`src/rtl/id_regfile_datapath.sv`:
```
// Decode-stage datapath: 32-entry register file with write-through reads,
// immediate sign extension and destination select, all captured into the ID/EX outputs.
module id_regfile_datapath #(
  parameter int DATA_W = 32,
  parameter int ADDR_W = 5,
  parameter int IMM_W  = 16
) (
  input  logic              clk,
  input  logic              reset,
  input  logic              stall_flag,
  input  logic [ADDR_W-1:0] inst_read_reg_addr1,
  input  logic [ADDR_W-1:0] inst_read_reg_addr2,
  input  logic [ADDR_W-1:0] rd,
  input  logic              reg_dst,
  input  logic [IMM_W-1:0]  inst_imm_field,
  input  logic              reg_write,
  input  logic [ADDR_W-1:0] reg_wr_addr_wb,
  input  logic [DATA_W-1:0] reg_wr_data,
  output logic [DATA_W-1:0] reg_file_rd_data1,
  output logic [DATA_W-1:0] reg_file_rd_data2,
  output logic [DATA_W-1:0] sgn_ext_imm,
  output logic [DATA_W-1:0] imm_sgn_ext_lft_shft,
  output logic [ADDR_W-1:0] reg_wr_addr
);

  localparam int NUM_REGS = 2 ** ADDR_W;

  logic [DATA_W-1:0] regs [NUM_REGS];
  logic [DATA_W-1:0] rd_val1, rd_val2, sext_val, shft_val;
  logic              wr_en;

  assign wr_en = reg_write && (reg_wr_addr_wb != '0);

  // NOTE: the register array is reset explicitly because the interface promises every
  // register reads 0 after reset; an unreset memory would leave X in simulation and silicon.
  always_ff @(posedge clk or posedge reset) begin
    if (reset) begin
      for (int i = 0; i < NUM_REGS; i++) regs[i] <= '0;
    end else if (wr_en) begin
      // NOTE: non-blocking assignment so every flop samples pre-edge values, matching hardware.
      regs[reg_wr_addr_wb] <= reg_wr_data;
    end
  end

  // Write-through bypass: a read that hits this edge's writeback sees the new data.
  always_comb begin
    // NOTE: defaults first so no path leaves a variable unassigned and infers a latch.
    rd_val1 = regs[inst_read_reg_addr1];
    rd_val2 = regs[inst_read_reg_addr2];
    if (wr_en && reg_wr_addr_wb == inst_read_reg_addr1) rd_val1 = reg_wr_data;
    if (wr_en && reg_wr_addr_wb == inst_read_reg_addr2) rd_val2 = reg_wr_data;
    if (inst_read_reg_addr1 == '0) rd_val1 = '0;
    if (inst_read_reg_addr2 == '0) rd_val2 = '0;
  end

  assign sext_val = {{(DATA_W-IMM_W){inst_imm_field[IMM_W-1]}}, inst_imm_field};
  assign shft_val = {sext_val[DATA_W-3:0], 2'b00};

  always_ff @(posedge clk or posedge reset) begin
    if (reset) begin
      reg_file_rd_data1    <= '0;
      reg_file_rd_data2    <= '0;
      sgn_ext_imm          <= '0;
      imm_sgn_ext_lft_shft <= '0;
      reg_wr_addr          <= '0;
    end else if (!stall_flag) begin
      reg_file_rd_data1    <= rd_val1;
      reg_file_rd_data2    <= rd_val2;
      sgn_ext_imm          <= sext_val;
      imm_sgn_ext_lft_shft <= shft_val;
      reg_wr_addr          <= reg_dst ? rd : inst_read_reg_addr2;
    end
  end

endmodule

```
`config.mk`:
```
export PLATFORM = asap7
export DESIGN_NAME = id_regfile_datapath
export DESIGN_NICKNAME = d
export VERILOG_FILES = /design/src/rtl/id_regfile_datapath.sv
export SDC_FILE = /design/constraint.sdc
export NUM_CORES = 2
export LEC_CHECK = 0
export ABC_AREA = 1
export BUFFER_PORTS_ARGS = -buffer_cell BUFx2_ASAP7_75t_R
export CAP_MARGIN = 15
export CORE_MARGIN = 1
export CORE_UTILIZATION = 35
export CORNER = WC
export DETAILED_ROUTE_END_ITERATION = 12
export PLACE_DENSITY = 0.52
export SKIP_LAST_GASP = 1
export SYNTH_ARGS = -nofsm -noshare
export SYNTH_HDL_FRONTEND = slang
export SYNTH_SLANG_ARGS = --single-unit
```
`constraint.sdc`:
```
# times in ps, capacitances in fF
create_clock -name clk -period 8680 [get_ports clk]
set_input_delay 1302 -clock clk [delete_from_list [all_inputs] [get_ports clk]]
set_output_delay 1302 -clock clk [all_outputs]
set_load 0.5 [all_outputs]
```
Word level (Yosys, flattened, before mapping) --
Cells that the tools add are included.
Storage, ports and cells: bits of input ports 73, output and inout bits 133, word-level logic and storage cells 67, flip-flop bits (word level) 1125
Operators by class: muxes and demuxes 14, bitwise logic cells 3, order comparisons 4, equal/unequal tests 2, reduce and logical (&&, ||, !) cells 7
Operators by type and width (number):
- $bwmux W1024 | 1
- $bmux W32 S5 | 2
- $mux W32 | 9
- $demux W32 S5 | 1
- $ge A6 B6 Y1 const B | 3
- $not A5 Y6 | 3
- $eq A5 B5 Y1 | 2
- $logic_not A5 Y1 | 2
- $lt A6 B1 Y1 const B | 1
- $mux W5 | 1
- $reduce_bool A5 Y1 | 1
- $logic_and A1 B1 Y1 | 4

Longest topological paths before layout --
depth after elaboration 6, gate-level depth with buffers 13, depth with buffers taken out 10

Worst setup path before layout --
Ideal clock, no wire load.
kind input port to flip-flop, start input port reg_wr_addr_wb[4], end register reg_file_rd_data1[8], path buffers 2, arrival time 1634.8 ps, required time 8643.9 ps, slack 7009.1 ps, library setup time 36.1 ps, cell stages on the path 9, cell sequence BUFx3 -> OR3x1 -> OA21x2 -> NAND3x2 -> INVx6 -> BUFx6f -> AOI21x1 -> OAI21x1 -> NAND2x1
On the way: word-level cells in the longest chain between the ends 5, elaborated cells on any way between the ends 6, classes of those cells 1 x eq/ne; 2 x mux; 3 x reduce/logical
RTL lines:
- start: declaration | line 17 | input logic [ADDR_W-1:0] reg_wr_addr_wb,
- $reduce_bool A5 Y1 | line 32 | assign wr_en = reg_write && (reg_wr_addr_wb != '0);
- $logic_and A1 B1 Y1 | line 32
- $logic_and A1 B1 Y1 * | line 50 | if (wr_en && reg_wr_addr_wb == inst_read_reg_addr1) rd_val1 = reg_wr_data;
- $mux W32 * | line 50
- $mux W32 * | line 52 | if (inst_read_reg_addr1 == '0) rd_val1 = '0;
- end signal: assignment | line 67 | reg_file_rd_data1 <= rd_val1;
- end: declaration | line 19 | output logic [DATA_W-1:0] reg_file_rd_data1,
Mark *: on every way between the ends. The rest lies on a longest branch, timed or not. A chain may end at the register's enable or synchronous reset.

Worst setup path in the final report --
start input port inst_read_reg_addr2[0], end register reg_file_rd_data2[11]
On the way: word-level cells in the longest chain between the ends 6, elaborated cells on any way between the ends 9, classes of those cells 1 x eq/ne; 5 x mux; 1 x bitwise; 2 x reduce/logical
RTL lines:
- start: declaration | line 12 | input logic [ADDR_W-1:0] inst_read_reg_addr2,
- $not A5 Y6 (not written as such) | line 49 | rd_val2 = regs[inst_read_reg_addr2];
- $bmux W32 S5 | line 49
- $mux W32 (not written as such) (2 in a row) | line 49
- $mux W32 | line 51 | if (wr_en && reg_wr_addr_wb == inst_read_reg_addr2) rd_val2 = reg_wr_data;
- $mux W32 * | line 53 | if (inst_read_reg_addr2 == '0) rd_val2 = '0;
- end signal: assignment | line 68 | reg_file_rd_data2 <= rd_val2;
- end: declaration | line 20 | output logic [DATA_W-1:0] reg_file_rd_data2,
Mark *: on every way between the ends. The rest lies on a longest branch, timed or not. The select of a mux whose other input is x is not followed.

==> flow_metrics.env <==
export IMPL_relSlewSlack_pct=0.806
export IMPL_die_x_um=57.2
export IMPL_hold_slack_ps=84.3
export IMPL_drive_gt1_share_pct=12.3
export IMPL_min_path_type="reg2reg"
export IMPL_clk_latency_ps=139
export IMPL_endpoint_kind="register"
export IMPL_worstPathArrival_ps=2125
export IMPL_finalHoldViolations=0
export IMPL_areaGrowthSynthToFinish_pct=7.82
export IMPL_max_freq_ghz=0.493
export IMPL_cts_tree="built"
export IMPL_die_area_um2=3270
export IMPL_place_area_um2=1110
export IMPL_place_congestion=0.577
export IMPL_tightest_slew_ps=317
export IMPL_cts_setup_buffers=0
export IMPL_netlist_area_um2=1070
export IMPL_grt_overflow=0
export IMPL_min_period_ps=2027
export IMPL_grt_max_degree=71
export IMPL_cts_max_level=3
export IMPL_num_vias=84075
export IMPL_avgSynthCellArea_um2=0.126
export IMPL_power_frac_comb_pct=30.1
export IMPL_p_per_area_nw_per_um2=317
export IMPL_yosysSeqAreaShare_pct=38.3
export IMPL_start_util_pct=35.1
export IMPL_cts_repair_resized=0
export IMPL_cts_hold_buf=0
export IMPL_irDropWorstVdd_mv=0.218
export IMPL_rows=204
export IMPL_fin_area_um2=1150
export IMPL_first_pass_iters=4
export IMPL_wire_per_inst_um=3.69
export IMPL_multi_input_area_um2=555
export IMPL_p_sw_uw=120
export IMPL_crit_slowest_cell="BUFx5"
export IMPL_cts_root_buffer="BUFx16f"
export IMPL_synth_cells=8464
export IMPL_cts_sinks=1077
export IMPL_outcome="finished clean"
export IMPL_rsz0062_at_grt="no"
export IMPL_drtIter0Drc=1786
export IMPL_antenna_diode_count=0
export IMPL_yosysWarnings=1
export IMPL_fin_nets=9346
export IMPL_drv_cap=0
export IMPL_worst_path_buf_inv=5
export IMPL_crit_required_ps=8778
export IMPL_layout_worst_path_cycle_share_pct=23.4
export IMPL_cpLargestDelayFamily="buffers and inverters"
export IMPL_cts_buffer_depth=3
export IMPL_die_h_um=57.2
export IMPL_crit_chain="BUFx8 > INVx6 > BUFx5 > BUFx3 > BUFx3 > OA21x2 > OAI21x1 > AOI21x1 > NOR3x1 > NOR2x1 > OAI21x1 > NAND2x1"
export IMPL_critical_path_max_stage_delay_ps=135
export IMPL_pwr_share_clk_pct=33.0
export IMPL_vias_per_cell=8.46
export IMPL_synth_seq_cells=1077
export IMPL_portBuffers=203
export IMPL_coreArea_um2=3040
export IMPL_timing_worst_setup_path_type="in2reg"
export IMPL_yosysUniqueCellTypes=32
export IMPL_routed_wl_um=36700
export IMPL_finalSetupViolCount=0
export IMPL_fillCellCount=15314
export IMPL_power_internal_uw=235
export IMPL_crit_path_start_kind="input port"
export IMPL_crit_fanout=49
export IMPL_numCtsBuffers=70
export IMPL_stdcell_count=9936
export IMPL_placed_cells=9813
export IMPL_p_leak_uw=10.6
export IMPL_grt_pass1_vias=69531
export IMPL_grt_pass1_wl_um=50100
export IMPL_p_seq_share_pct=36.8
export IMPL_finalMaxSlewViolations=0
export IMPL_switching_share_pct=32.8
export IMPL_hpwl_um=21600
export IMPL_setup_tns_ps=0
export IMPL_seqCellArea_um2=408
export IMPL_total_power_uw=365
export IMPL_clk_pin_slew_worst_paths_ps=21
export IMPL_drc=0
export IMPL_clock_skew_ps=10.6
export IMPL_track_usage_pct=13.0
export IMPL_drt_antenna_violating_nets=0
export IMPL_io_pins=206
[cells in the mapped netlist (all sizes together)]
cell type  number  share of area (%)
OAI21         790                8.6
OA21          484                4.6
AO221           1              0.014
DFFASRHQN    1077                 38
NOR3           49               0.74
XNOR2           6              0.090
AOI21         616                6.7
NAND3          74                1.1
AOI22          41               0.56
AND3           13               0.11
AOI211         54               0.89
NAND2         756                6.2
INV          1019                4.2
OR3            12              0.098
AO21         1238                 10
XOR2            4              0.060
AND2           50               0.41
AO22            2              0.025
TIELO           1             0.0041
TIEHI           1             0.0041
BUF           768                5.5
NOR2         1408                 12
[stage by stage]
step / utilization, % / setup WS, ps
3_5_place_dp: 36.6 / 6550
6_report: 37.9 / 6653
3_3_place_gp: 36.6 / 6559
5_1_grt: 37.9 / 6650
2_1_floorplan: - / 2054
4_1_cts: 37.9 / 6709
[worst register-to-register path: stages, from the launching register on]
cell,delay (ps)
DFFASRHQNx1,86
INVx1,33
OA21x2,43
OAI21x1,19
AOI21x1,30
NOR3x1,34
NOR2x1,45
NOR2x1,42
OAI21x1,25
[area by class of cell]
| type | instances | area share, % |
|---|---|---|
| well taps | 614 | 1.56 |
| multi-input cells | 5598 | 48.3 |
| inverters | 1019 | 3.99 |
| flip-flops and latches | 1077 | 35.5 |
| tie cells | 1079 | 4.10 |
| clock inverters | 13 | 0.0938 |
| clock buffers | 108 | 3.20 |
| repair buffers | 428 | 3.29 |
[logic make-up after synthesis]
group	after synthesis	share of synthesized area (%)
buffers and inverters	1787	9.67
xor gates and xnor gates	10	0.150
and+or+nand+nor	2362	20.3
other	2	0.00820
AOI/OAI and AO/OA	3226	31.6
DFF	1077	38.3
[cells in the final DEF (no fill, tap or decap), drive strengths merged, types with 74 or more instances in the layout]
cell and instances:
NOR2 1408, AO21 1238, DFFASRHQN 1077, TIEHI 1077, INV 1032, OAI21 790
NAND2 756, AOI21 616, BUF 536, OA21 484, NAND3 74
[path summary, 6_finish.rpt]
check	cells past startpoint	start	slack [ps]	to
min reg2reg	1	reg_wr_addr[1]	84	reg_wr_addr[1]
min	1	reg_wr_addr[1]	84	reg_wr_addr[1]
min in group asynchronous	2	reset	1201	regs[65]
max in group asynchronous	6	reset	6815	regs[471]
max reg2reg	8	regs[764]	8288	reg_file_rd_data2[28]
max	12	inst_read_reg_addr2[0]	6653	reg_file_rd_data2[11]
[sequential cells by signal, summed over array words and instances, names as in the netlist]
name               flops
reg_wr_addr            5
reg_file_rd_data1     32
regs                 992
sgn_ext_imm           16
reg_file_rd_data2     32
[layer usage]
metal  GRT usage [%]  wire, um  up-vias
M7                 0         0        -
M1                 -         -    27660
M5              1.69       696        0
M3              26.5     17600     6231
M4              3.37      4470      418
M6                 0         0        0
M2              32.0     13900    49766
[power by group through the flow]
stage / Sequential (uW) / Combinational, uW / Clock [uW]
after floorplan: 140 / 93.8 / 0
after global placement: 136 / 108 / 0
after detailed placement: 136 / 109 / 0
after CTS: 134 / 109 / 121
after global routing: 136 / 115 / 125
final: 134 / 110 / 120
No activity file was read; power rests on OpenSTA's default activity.
